--- src/rtl/adc_conv_scheduler.sv ---
// Burst scheduler for a SAR ADC: paces start pulses, captures results and signals burst end.
// Optional WAIT-state watchdog enabled by defining ADC_SCHED_TIMEOUT_EN.
module adc_conv_scheduler #(
    parameter int RESULT_W       = 16,
    parameter int TIMEOUT_CYCLES = 255
) (
    input  logic                clk,
    input  logic                rst,
    input  logic                start_conversion_in,
    input  logic                abort_in,
    input  logic                continuous_in,
    input  logic [7:0]          burst_len_in,
    input  logic [5:0]          holdoff_in,
    input  logic                sar_valid_in,
    input  logic [RESULT_W-1:0] sar_result_in,
    output logic                sar_start_out,
    output logic                sar_ena_out,
    output logic [RESULT_W-1:0] result_out,
    output logic                result_valid_out,
    output logic                conversion_finished_out,
    output logic                busy_out,
    output logic                timeout_err_out
);
    localparam logic [1:0] ST_IDLE = 2'd0;
    localparam logic [1:0] ST_ARM  = 2'd1;
    localparam logic [1:0] ST_WAIT = 2'd2;
    localparam logic [1:0] ST_HOLD = 2'd3;

`ifdef ADC_SCHED_TIMEOUT_EN
    localparam bit TIMEOUT_EN = 1'b1;
`else
    localparam bit TIMEOUT_EN = 1'b0;
`endif
    localparam int TO_W = $clog2(TIMEOUT_CYCLES + 1);

    logic [1:0]          state;
    logic                start_q;
    logic                edge_en;
    logic [7:0]          burst_len_q;
    logic [7:0]          remaining;
    logic [5:0]          holdoff_q;
    logic [5:0]          hold_cnt;
    logic [TO_W-1:0]     wait_cnt;
    logic                result_valid_q;
    logic                finished_q;
    logic                timeout_err_q;
    logic [RESULT_W-1:0] result_q;

    logic       start_edge;
    logic       timeout_hit;
    logic [7:0] remaining_dec;
    logic [7:0] burst_len_eff;

    // edge_en masks the first cycle after reset so a level held through release is not an edge
    assign start_edge    = start_conversion_in & ~start_q & edge_en;
    assign timeout_hit   = TIMEOUT_EN && (wait_cnt == TO_W'(TIMEOUT_CYCLES - 1));
    assign remaining_dec = remaining - 8'd1;
    assign burst_len_eff = (burst_len_in == 8'd0) ? 8'd1 : burst_len_in;

    always_ff @(posedge clk) begin
        if (rst) begin
            state          <= ST_IDLE;
            start_q        <= 1'b0;
            edge_en        <= 1'b0;
            burst_len_q    <= 8'd0;
            remaining      <= 8'd0;
            holdoff_q      <= 6'd0;
            hold_cnt       <= 6'd0;
            wait_cnt       <= '0;
            result_valid_q <= 1'b0;
            finished_q     <= 1'b0;
            timeout_err_q  <= 1'b0;
            result_q       <= '0;
        end else begin
            start_q        <= start_conversion_in;
            edge_en        <= 1'b1;
            result_valid_q <= 1'b0;
            finished_q     <= 1'b0;
            if (abort_in) begin
                state <= ST_IDLE;
            end else begin
                case (state)
                    ST_IDLE: begin
                        if (start_edge) begin
                            state         <= ST_ARM;
                            burst_len_q   <= burst_len_eff;
                            remaining     <= burst_len_eff;
                            holdoff_q     <= holdoff_in;
                            timeout_err_q <= 1'b0;
                        end
                    end
                    ST_ARM: begin
                        state    <= ST_WAIT;
                        wait_cnt <= '0;
                    end
                    ST_WAIT: begin
                        if (sar_valid_in) begin
                            result_q       <= sar_result_in;
                            result_valid_q <= 1'b1;
                            finished_q     <= (remaining_dec == 8'd0);
                            if (remaining_dec != 8'd0 || continuous_in) begin
                                remaining <= (remaining_dec != 8'd0) ? remaining_dec : burst_len_q;
                                if (holdoff_q != 6'd0) begin
                                    state    <= ST_HOLD;
                                    hold_cnt <= holdoff_q;
                                end else begin
                                    state <= ST_ARM;
                                end
                            end else begin
                                remaining <= 8'd0;
                                state     <= ST_IDLE;
                            end
                        end else if (timeout_hit) begin
                            timeout_err_q <= 1'b1;
                            state         <= ST_IDLE;
                        end else begin
                            wait_cnt <= wait_cnt + 1'b1;
                        end
                    end
                    ST_HOLD: begin
                        hold_cnt <= hold_cnt - 6'd1;
                        if (hold_cnt == 6'd1) begin
                            state <= ST_ARM;
                        end
                    end
                    default: state <= ST_IDLE;
                endcase
            end
        end
    end

    assign sar_start_out           = (state == ST_ARM);
    assign sar_ena_out             = (state != ST_IDLE);
    assign busy_out                = (state != ST_IDLE);
    assign result_out              = result_q;
    assign result_valid_out        = result_valid_q;
    assign conversion_finished_out = finished_q;
    assign timeout_err_out         = timeout_err_q;
endmodule

--- config.mk ---
export PLATFORM = asap7
export DESIGN_NAME = adc_conv_scheduler
export DESIGN_NICKNAME = d
export VERILOG_FILES = /design/src/rtl/adc_conv_scheduler.sv
export SDC_FILE = /design/constraint.sdc
export NUM_CORES = 1
export LEC_CHECK = 0
export ABC_AREA = 1
export ABC_CLOCK_PERIOD_IN_PS = 350
export BUFFER_PORTS_ARGS = -buffer_cell BUFx2_ASAP7_75t_R
export CORE_AREA = 1.2 1.2 10.6 10.8
export CORNER = TC
export DETAILED_ROUTE_END_ITERATION = 6
export DIE_AREA = 0 0 11.8 12
export PLACE_DENSITY = 0.67
export SYNTH_ARGS = -nofsm -noshare
export SYNTH_HDL_FRONTEND = slang
export SYNTH_SLANG_ARGS = --single-unit
--- constraint.sdc ---
# times in ps, capacitances in fF
create_clock -name clk -period 350 [get_ports clk]
set_input_delay 17.5 -clock clk [delete_from_list [all_inputs] [get_ports clk]]
set_output_delay 17.5 -clock clk [all_outputs]
set_load 2 [all_outputs]
# Word level (Yosys, flattened, before mapping)
# Cells that the tools add are included.
[op_classes] eq_ne=9 n_addsub=2 bitwise=6 n_mux=18 reduce_logical=17
[op_table] operator="$mux 8" count=5
[op_table] operator="$mux 6" count=3
[op_table] operator="$logic_not 8->1" count=2
[op_table] operator="$pmux 8 s2" count=1
[op_table] operator="$pmux 6 s2" count=1
[op_table] operator="$mux 2" count=5
[op_table] operator="$ne 2x2->1 const B" count=5
[op_table] operator="$reduce_and 3->1" count=3
[op_table] operator="$pmux 2 s4" count=1
[op_table] operator="$reduce_bool 8->1" count=1
[op_table] operator="$sub 8x1->8 const B" count=1
[op_table] operator="$eq 6x1->1 const B" count=1
[op_table] operator="$reduce_bool 2->1" count=3
[op_table] operator="$reduce_bool 6->1" count=1
[op_table] operator="$sub 6x1->6 const B" count=1
[op_table] operator="$reduce_and 5->1" count=1
[op_table] operator="$eq 2x2->1 const B" count=2
[op_table] operator="$not 1->1" count=4
[op_table] operator="$reduce_and 4->1" count=1
[op_table] operator="$reduce_or 4->1" count=1
[op_table] operator="$reduce_or 3->1" count=1
[op_table] operator="$and 1x1->1" count=2
[op_table] operator="$eq 2x1->1 const B" count=1
[op_table] operator="$logic_not 2->1" count=1
[op_table] operator="3 further kinds" count=4
[word_totals] reg_bits=50 input_bits=36 output_inout_bits=22 wordCells=62

# Depth between registers and ports, before layout
# Gate-level depths: netlist of run 1.
[depth] depth_word=6 mapped_depth=9 depth_no_buf=9

# Least setup slack after synthesis of run 1
# OpenSTA, ideal clock, no wires.
[synth_timing] kind="register -> register" startpoint="register remaining[0]" endpoint="register hold_cnt[0]" setup_ps=21.5 n_path_buf=0 synth_period_minus_slack_ps=302.2 t_required_ps=328.5 slack_ps=47.8 path_stages_with_launch=10 arrival_time_ps=280.7 path_cell_list="DFFHQNx1 NAND2x2 NOR2x2 AOI21x1 NOR2x2 NAND3x2 OAI21x1 AOI21x1 NAND2x1 AOI21x1"
[synth_via] elab_chain_len=5
[synth_rtl] item="start, declared" line="40" text="logic [7:0] remaining;"
[synth_rtl] item="start signal, assigned" line="87" text="remaining <= burst_len_eff;"
[synth_rtl] item="start signal, assigned" line="102" text="remaining <= (remaining_dec != 8'd0) ? remaining_dec : burst_len_q;"
[synth_rtl] item="$sub 8x1->8" line="57" text="assign remaining_dec = remaining - 8'd1;"
[synth_rtl] item="$reduce_bool 8->1" line="101" text="if (remaining_dec != 8'd0 || continuous_in) begin"
[synth_rtl] item="$logic_or 1x1->1" line="101"
[synth_rtl] item="$ne 2x2->1 (no source line)"
[synth_rtl] item="$reduce_and 5->1 (no source line)"
[synth_rtl] item="end signal, assigned" line="105" text="hold_cnt <= holdoff_q;"
[synth_rtl] item="end signal, assigned" line="121" text="hold_cnt <= hold_cnt - 6'd1;"
[synth_rtl] item="end, declared" line="42" text="logic [5:0] hold_cnt;"
# Every way passes these cells.
# A chain may end at the register's enable or synchronous reset.

# Final worst setup path of run 1
[layout_timing] startpoint="register remaining[0]" endpoint="register hold_cnt[2]"
# The elaborated chain is that of the path after synthesis.

==> metrics, run 1 <==
port bufs=56; Switch Pwr=between 100 and 150 uW; largest net degree at the start of global routing=23; clk_skew=7.26 ps; VDD IR max=between 2 and 3 mV; Remaining DRCs=0; cell with the largest stage delay on the worst path=DFFHQNx1; Worst EP arrival=around 360 ps; core area=slightly below 90 um^2; dpl hpwl=roughly 570 um; sequential area share after synthesis=approximately two fifths; status=finished clean; Final setup viols=0; ANT cells=0; Worst-Margin Slew=between 100 and 150 ps; clock share of power=roughly 30%; hold path endpoint=result_out[14]; Sequential Area=14.6 um^2; GRT overflow=0; power per cell area=7680 mW/mm^2; RSZ-0062 raised after global routing=false; M4 WL=approximately 76 um; clk sink count=50; fill cell count=just under 500; vias=3,046; #FFs+latches synth=50; First DRT Iteration DRCs=39; critical path fanouts, max=6; sequential share of power=47.6%; # H-tree levels=2; number of global-route vias before repair=3,008; R2R depth=9; # resized after CTS=0; Syn Inst Count=roughly 310; area of the multi-input gates=a little over 20 um^2; Post-DRT Antenna Nets=0; Max Buffers Root-to-Sink=2; Comb pwr share=22.5%; Worst-Skew Late Latency=60 ps; Worst Hold Class=in2reg; fmax=3180 MHz; Final nets=roughly 470; initial core utilization=roughly 43%; share of cells above drive strength 1=around half; switching share of power=about 28%; TNS Setup=0 ps; root buffer cell=BUFx2; first-pass GRT wire length=between 1 and 1.5 mm; drt pass-1 iters=3; M2 wire length=~320 um; die area=approximately 140 um^2; CTS tree=built; Internal Power=between 200 and 300 uW; synthesized cell area=about 38 um^2; critical path cell sequence=NAND2x2 > NOR2x2 > AOI21x1 > NOR2x2 > NAND3x2 > OAI21x1 > AOI21x1 > NAND2x1 > AOI21x1; Worst path max stage delay=between 80 and 90 ps; Num CTS Buffers=5; Pleak=around 0.047 uW; most frequent CP cell=AOI21x1; required time of the critical path=between 300 and 400 ps; warnings from Yosys=1; Via density=between 6 and 7; relative slew slack=roughly two thirds; global placement routability congestion=approximately 0.55; Min-Delay Startpoint=sar_result_in[14]; final worst path period share=between 80% and 90%; Max Slew Vio Count=0; Worst setup SP type=flop; post-DR wirelength/cell=between 1.5 and 2 um; Die X=11.8 um; GRT Overall Usage=around 7%; placed insts=between 400 and 500; final core utilization=a little under three fifths; Die H=12 um; Cells on Worst Hold Path=4; area delta synth->final=30.8%; final WL=around 800 um; kind of critical path=reg2reg; synth unique cells=26; CP endpoint kind=flop; Final Hold Viols=0; row count=35; FF-to-FF End=hold_cnt[2]; io pins=between 50 and 60; Mean Syn Cell Area=0.125 um^2; launch point of the worst reg-to-reg path=remaining[0]; Max-Cap Viols=0; Cell Count, Final, Fillers Out=between 500 and 600; min cycle time layout=about 310 ps; R2R setup slack=roughly 35 ps; Net Count, Synth=between 300 and 400; DR WL M3=approximately 380 um; Reg clk slew, reported paths=a little over 50 ps
metrics by stage:
stage / area, um^2 / setup WS (ps) / hold slack, ps / power, uW
3_3_place_gp: 44.1 / 45.9 / 43.4 / 264
4_1_cts: 49.6 / 36.8 / 2.37 / 384
6_report: 50.1 / 35.1 / 5.30 / 384
3_5_place_dp: 44.1 / 40.4 / 43.6 / 265
5_1_grt: 50.1 / 22.8 / 0.0714 / 395
2_1_floorplan: 38.3 / 47.8 / 23.7 / 250
registers in the layout, indices dropped and copies added, names as in the netlist:
register,flops
state,2
result_valid_out,1
burst_len_q,8
result_out,16
hold_cnt,6
remaining,8
start_q,1
conversion_finished_out,1
edge_en,1
holdoff_q,6
layout by cell type, fill, tap and decap left out:
cell / n
AO21x1: 24
NAND2x1: 22
BUFx24: 1
INVx2: 2
XOR2x2: 7
NOR3x1: 2
BUFx3: 9
OAI21x1: 16
AND3x1: 11
NOR2x1: 13
OR3x1: 3
AND4x1: 2
DFFHQNx1: 50
NAND3x1: 3
NAND2x2: 1
NOR2x2: 2
OA211x2: 6
BUFx2: 127
OA21x2: 47
INVx5: 1
AOI21x1: 26
AOI22x1: 1
BUFx10: 1
TIELOx1: 1
XNOR2x2: 1
AND2x2: 5
NAND3x2: 1
INVx1: 48
worst max-delay path, delay by kind of cell (launching register included):
kind	cells	cell delay, ps
AND/OR/NAND/NOR	5	115
flip-flops	1	85
AO/OA/AOI/OAI	4	95
final cells by class:
| class | count | area share (%) |
|---|---|---|
| inverter | 50 | 4.43 |
| tap | 70 | 4.08 |
| multi-input combinational | 193 | 40.7 |
| clock buffer | 7 | 2.01 |
| tie | 1 | 0.0874 |
| timing repair buffer | 131 | 19.3 |
| clock inverter | 1 | 0.204 |
| sequential | 50 | 29.1 |
power by group through the flow:
stage / sequential, uW / clock, uW / combinational (uW)
finish: 183 / 115 / 86.6
global route: 183 / 121 / 90.5
CTS: 183 / 116 / 85.1
detailed placement: 191 / 0 / 74.0
global placement: 191 / 0 / 73.7
floorplan: 190 / 0 / 60.7
cells in the mapped netlist (all sizes together):
cell	instances	area, um^2
DFFHQN	50	14.6
INV	50	2.22
OA21	47	4.80
AOI21	26	3.03
AO21	24	2.10
NAND2	23	2.07
OAI21	16	1.87
NOR2	15	1.43
BUF	13	1.04
AND3	11	0.962
XOR2	7	1.12
OA211	6	0.700
AND2	5	0.437
NAND3	4	0.773
OR3	3	0.262
AND4	2	0.204
NOR3	2	0.321
AOI22	1	0.146
TIELO	1	0.0437
XNOR2	1	0.160
cells by family after synthesis:
logic type / share of synthesized area [%]
buffers and inverters: 8.50
xor gates and xnor gates: 3.35
other: 0.114
and+or+nand+nor: 16.9
DFF: 38.1
AOI/OAI and AO/OA: 33.0
metal layers:
metal | share of wire, % | up-vias | GRT usage, %
M7 | 0 | - | 0
M3 | 47 | 143 | 13.9
M6 | 0 | 0 | 0
M4 | 9.5 | 26 | 3.19
M1 | - | 1255 | -
M5 | 3.3 | 0 | 1.98
M2 | 40 | 1622 | 15.1
timing repair:
action	in CTS	in global routing
setup buffers	0	0
hold buffers	60	6
hold endpoints to repair	42	6
how the worst max path moves through the flow:
stage                      start      endpoint  slack [ps]  cells past startpoint
finish              remaining[0]   hold_cnt[2]          35                      9
global route        remaining[0]   hold_cnt[1]          23                      9
detailed placement  remaining[0]  remaining[0]          40                      8
CTS                 remaining[0]   hold_cnt[4]          37                      9
global placement    remaining[0]  remaining[0]          46                      8
floorplan           remaining[0]   hold_cnt[0]          48                      9
Power figures use the tool's default switching activity.
==> run 2: changes to the inputs <==
--- a/config.mk
+++ b/config.mk
@@ -8,11 +8,12 @@
 export ABC_AREA = 1
 export ABC_CLOCK_PERIOD_IN_PS = 350
 export BUFFER_PORTS_ARGS = -buffer_cell BUFx2_ASAP7_75t_R
-export CORE_AREA = 1.2 1.2 10.6 10.8
+export CORE_AREA = 1 1 9.4 9.6
 export CORNER = TC
 export DETAILED_ROUTE_END_ITERATION = 6
-export DIE_AREA = 0 0 11.8 12
-export PLACE_DENSITY = 0.67
+export DIE_AREA = 0 0 10.4 10.6
+export PLACE_DENSITY = 0.8
+export RECOVER_POWER = 100
 export SYNTH_ARGS = -nofsm -noshare
 export SYNTH_HDL_FRONTEND = slang
 export SYNTH_SLANG_ARGS = --single-unit
==> metrics, run 2 (synthesis gave the netlist of run 1 again) <==
GRT overflow=0; Final nets=around 460; Worst EP arrival=between 300 and 400 ps; Max-Cap Viols=0; area of the multi-input gates=20.3 um^2; fill cell count=331; post-DR wirelength/cell=between 1.5 and 2 um; commonest non-fill, non-tap cell in the layout=BUFx2; R2R setup slack=about 22 ps; GRT Overall Usage=9.06%; min cycle time layout=between 300 and 400 ps; Sequential Area=about 15 um^2; Worst-Margin Slew=109 ps; ANT cells=0; largest net degree at the start of global routing=25; required time of the critical path=396 ps; M2 wire length=~290 um; Reg clk slew, reported paths=~50 ps; Via density=between 6 and 7; VDD IR max=2.19 mV; CTS tree=built; RSZ-0062 raised after global routing=false; number of global-route vias before repair=around 3,000; Die X=10.4 um; First DRT Iteration DRCs=43; Worst setup SP type=flop; core area=between 70 and 80 um^2; root buffer cell=BUFx2; row count=31; Remaining DRCs=0; drt pass-1 iters=2; Largest register FFs=16; Final setup viols=0; M4 WL=83 um; # H-tree levels=2; placed insts=420; power per cell area=about 7700 mW/mm^2; Cell Count, Final, Fillers Out=just under 500; dpl hpwl=roughly 530 um; FF-to-FF End=remaining[4]; critical path fanouts, max=7; die area=approximately 110 um^2; initial core utilization=54.6%; launch point of the worst reg-to-reg path=remaining[0]; global placement routability congestion=0.541; first-pass GRT wire length=1.31 mm; R2R depth=8; relative slew slack=66.0%; share of cells above drive strength 1=a little under half; final WL=between 700 and 800 um; clk_skew=about 7.2 ps; Final Hold Viols=0; clk sink count=50; # resized after CTS=0; worst hold-check slack=a little under 4 ps; Max Used Layer=M5; vias=3,046; Worst-Skew Late Latency=between 50 and 60 ps; fmax=just over 3000 MHz; Worst Hold Class=in2reg; Cells on Worst Hold Path=5; Die H=between 10 and 15 um; port bufs=56; kind of critical path=reg2reg; Max Buffers Root-to-Sink=2; area delta synth->final=28.5%; Post-DRT Antenna Nets=0; final worst path period share=a little over nine tenths; DR WL M3=382 um; io pins=58; Min-Delay Startpoint=abort_in; Max Slew Vio Count=0; CP endpoint kind=flop; most frequent cells in the layout=125 x BUFx2, 50 x DFFHQNx1, 49 x INVx1; Pleak=approximately 0.046 uW; status=finished clean; TNS Setup=0 ps; hold path endpoint=state[0]; Num CTS Buffers=5
## run 2: cell types whose count changed in the layout (fill, tap and decap cells not counted), sizes merged
cell / before / now
BUF: 138 / 132
## run 2: metal layers
layer | vias up | GRT usage (%)
M7 | - | 0
M6 | 0 | 0
M5 | 0 | 3.08
M4 | 33 | 3.45
M3 | 175 | 18.1
M2 | 1595 | 19.5
M1 | 1243 | -
## run 2: final cells by class
type                            instances  area share, %
Multi-Input combinational cell        193           41.3
Timing Repair Buffer                  125           18.7
Sequential cell                        50           29.6
Inverter                               50           4.48
Clock buffer                            7           1.87
Tap cell                               62           3.68
Clock inverter                          1          0.237
Tie cell                                1         0.0889
## run 2: critical path, stage by stage (launching register included)
cell,delay [ps]
DFFHQNx1,80
NAND2x1,46
NOR2x2,24
AOI21x1,27
NOR3x1,28
NAND3x1,32
AND2x2,47
NAND2x1,15
AOI21x1,14
## run 2: worst max path at each step
stage / start / to / slack [ps] / cells past startpoint
2_1_floorplan: remaining[0] / hold_cnt[0] / 48 / 9
3_3_place_gp: remaining[0] / remaining[0] / 47 / 8
3_5_place_dp: remaining[0] / remaining[0] / 38 / 8
5_1_grt: remaining[0] / remaining[4] / 14 / 8
6_report: remaining[0] / remaining[4] / 22 / 8
4_1_cts: remaining[0] / remaining[0] / 36 / 8
## run 2: power by group
part	leakage, uW	internal, uW	total, uW	switching, uW
Sequential	0.0111	176	183	6.42
Clock	0.00135	50.2	110	59.5
Combinational	0.0338	42.9	85.2	42.3
Total	0.0462	269	377	108
## run 2: what timing repair did
item                                   CTS  global route
setup buffers                            0             0
hold buffers                            61             0
endpoints found under the hold margin   48             0
## run 2: per-stage QoR
stage	utilization, %	setup WS, ps	area (um^2)	total power (uW)
3_5_place_dp	62.5	37.5	43.8	264
2_1_floorplan	-	47.8	38.3	250
4_1_cts	70.4	36.2	49.3	376
6_report	70.2	21.8	49.2	377
3_3_place_gp	62.5	46.9	43.8	263
5_1_grt	70.2	13.6	49.2	386
==> run 3: changes to the inputs <==
==> config.mk (replaced) <==
export PLATFORM = asap7
export DESIGN_NAME = adc_conv_scheduler
export DESIGN_NICKNAME = d
export VERILOG_FILES = /design/src/rtl/adc_conv_scheduler.sv
export SDC_FILE = /design/constraint.sdc
export NUM_CORES = 1
export LEC_CHECK = 0
export ABC_CLOCK_PERIOD_IN_PS = 305
export BUFFER_PORTS_ARGS = -buffer_cell BUFx2_ASAP7_75t_R
export CORE_AREA = 1 1 9.8 10
export CORNER = TC
export DETAILED_ROUTE_END_ITERATION = 6
export DIE_AREA = 0 0 10.8 11
export PLACE_DENSITY = 0.73
export RECOVER_POWER = 100
export SYNTH_ARGS = -nofsm -noshare
export SYNTH_HDL_FRONTEND = slang
export SYNTH_SLANG_ARGS = --single-unit
==> constraint.sdc (replaced) <==
# times in ps, capacitances in fF
create_clock -name clk -period 305 [get_ports clk]
set_input_delay 15.25 -clock clk [delete_from_list [all_inputs] [get_ports clk]]
set_output_delay 15.25 -clock clk [all_outputs]
set_load 2 [all_outputs]
==> metrics, run 3 <==
port bufs=56; area of the multi-input gates=around 19 um^2; fmax=about 3500 MHz; Most used DFF post-synth=DFFHQNx1; dpl hpwl=520 um; area delta synth->final=25.8%; launch point of the worst reg-to-reg path=remaining[1]; FF-to-FF End=hold_cnt[1]; final WL=around 750 um; Worst Hold Class=in2reg; CP endpoint kind=flop; # H-tree levels=2; number of global-route vias before repair=2,673; Sequential Area=~15 um^2; #FFs+latches synth=50; Reg clk slew, reported paths=about 44 ps; Via density=about 6.3; global routing M4 resource utilization=about 2.4%; cts hold-fix bufs=47; commonest non-fill, non-tap cell in the layout=BUFx2; Worst-Margin Slew=between 100 and 150 ps; kind of critical path=reg2reg; global placement routability congestion=approximately 0.54; fill cell count=approximately 420; area leader, netlist=DFFHQNx1; R2R setup slack=between 20 and 25 ps; Worst-Skew Late Latency=57 ps; TNS Setup=0 ps; Num CTS Buffers=5; R2R depth=6; post-DR wirelength/cell=about 1.6 um; M3 Resource Use GR=between 10% and 20%; warnings from Yosys=1; synth unique cells=31; initial core utilization=between 40% and 50%; First DRT Iteration DRCs=93; row count=33; layer with the highest usage=M2; Remaining DRCs=0; relative slew slack=between 60% and 70%; io pins=between 50 and 60; RSZ-0062 raised after global routing=false; Worst Setup EP=hold_cnt[1]; Synth area leaders=DFFHQNx1 39%, OA211x2 12%, NAND2x1 7.5%, INVx1 5.2%, OR2x2 3.5%; most frequent cell after synthesis=DFFHQNx1; final core utilization=approximately three fifths; Worst setup SP type=flop; min cycle time layout=around 280 ps; Final Worst Setup Slack=~21 ps; synthesized cell area=37.2 um^2; M2 usage=18.1%; root buffer cell=BUFx2; die area=about 120 um^2; Cell Count, Final, Fillers Out=approximately 470; Net Count, Synth=329; CP Launch Point=remaining[1]; final worst path period share=~93%; VDD IR max=between 2 and 3 mV; GRT overflow=0; clk sink count=50; Final setup viols=0; Max-Cap Viols=0; drt pass-1 iters=4; clk_skew=6.62 ps; Async SR Flop Fraction=0%; Worst EP arrival=about 330 ps; sequential area share after synthesis=approximately two fifths; Post-DRT Antenna Nets=0; Largest register FFs=16; GRT Overall Usage=7.71%; synth cell count leaders=50 x DFFHQNx1, 44 x INVx1, 38 x OA211x2; most frequent cells in the layout=115 x BUFx2, 50 x DFFHQNx1, 45 x INVx1; critical path fanouts, max=8; power per cell area=roughly 8000 mW/mm^2; Synth top area share=~39%; share of cells above drive strength 1=between 50% and 60%; largest net degree at the start of global routing=34; Max Slew Vio Count=0; # resized after CTS=0; first-pass GRT wire length=between 1 and 1.5 mm; vias=2,939; CTS tree=built; ANT cells=0; postcts setup bufs=0; worst hold-check slack=2.10 ps; required time of the critical path=349 ps; pre-CTS setup slack=29.9 ps; Max Buffers Root-to-Sink=2; Syn Inst Count=slightly below 300; Final Hold Viols=0; Mean Syn Cell Area=between 0.1 and 0.15 um^2; placed insts=409; Die X=10.8 um; Pleak=~0.045 uW; status=finished clean; core area=just under 80 um^2; Final nets=around 440; Die H=about 11 um
run 3: through the flow:
stage,instance area (um^2),power (uW)
final,46.7,373
after global routing,46.7,383
after CTS,46.8,375
after detailed placement,42.7,273
after global placement,42.7,272
after floorplan,37.1,257
run 3: layout make-up:
type                       instances  area share, %
clock buffer                       8           1.62
timing repair buffer             120           19.2
multi-input combinational        176           39.6
inverter                          45           4.21
tie                                1         0.0936
tap                               66           4.12
sequential                        50           31.2
run 3: layer usage:
layer  vias up  routed length, um
M5           0                 21
M1        1212                  -
M7           -                  0
M4          23                 87
M2        1520                296
M6           0                  0
M3         184                345
run 3: logic make-up (layout without fill, tap and decap cells):
family,count (synthesis),after routing,share of synthesized area (%)
AOI/OAI and AO/OA,80,80,25.0
xor gates and xnor gates,5,5,2.16
buffers and inverters,66,173,10.4
DFF,50,50,39.2
other,1,1,0.118
and+or+nand+nor,91,91,23.1
run 3: critical path, stage by stage, from the launching register on:
cell	delay, ps
DFFHQNx1	65
AND4x1	40
AND5x1	54
OAI22x1	35
BUFx2	40
OAI21x1	10
AO32x1	26
run 3: worst min-delay path by stage:
stage                        startpoint          endpoint  cells after the start
floorplan                           rst  result_valid_out                      1
CTS                    sar_result_in[3]     result_out[3]                      3
finish                  burst_len_in[0]    burst_len_q[0]                      4
detailed placement  start_conversion_in           start_q                      2
global route            burst_len_in[0]    burst_len_q[0]                      4
global placement    start_conversion_in           start_q                      2
run 3: power by group:
part	switching (uW)	leakage, uW	internal, uW
logic	30.2	0.0327	41.5
clock network	59.5	0.000853	39.6
registers	3.30	0.0110	199
total	93.0	0.0446	280
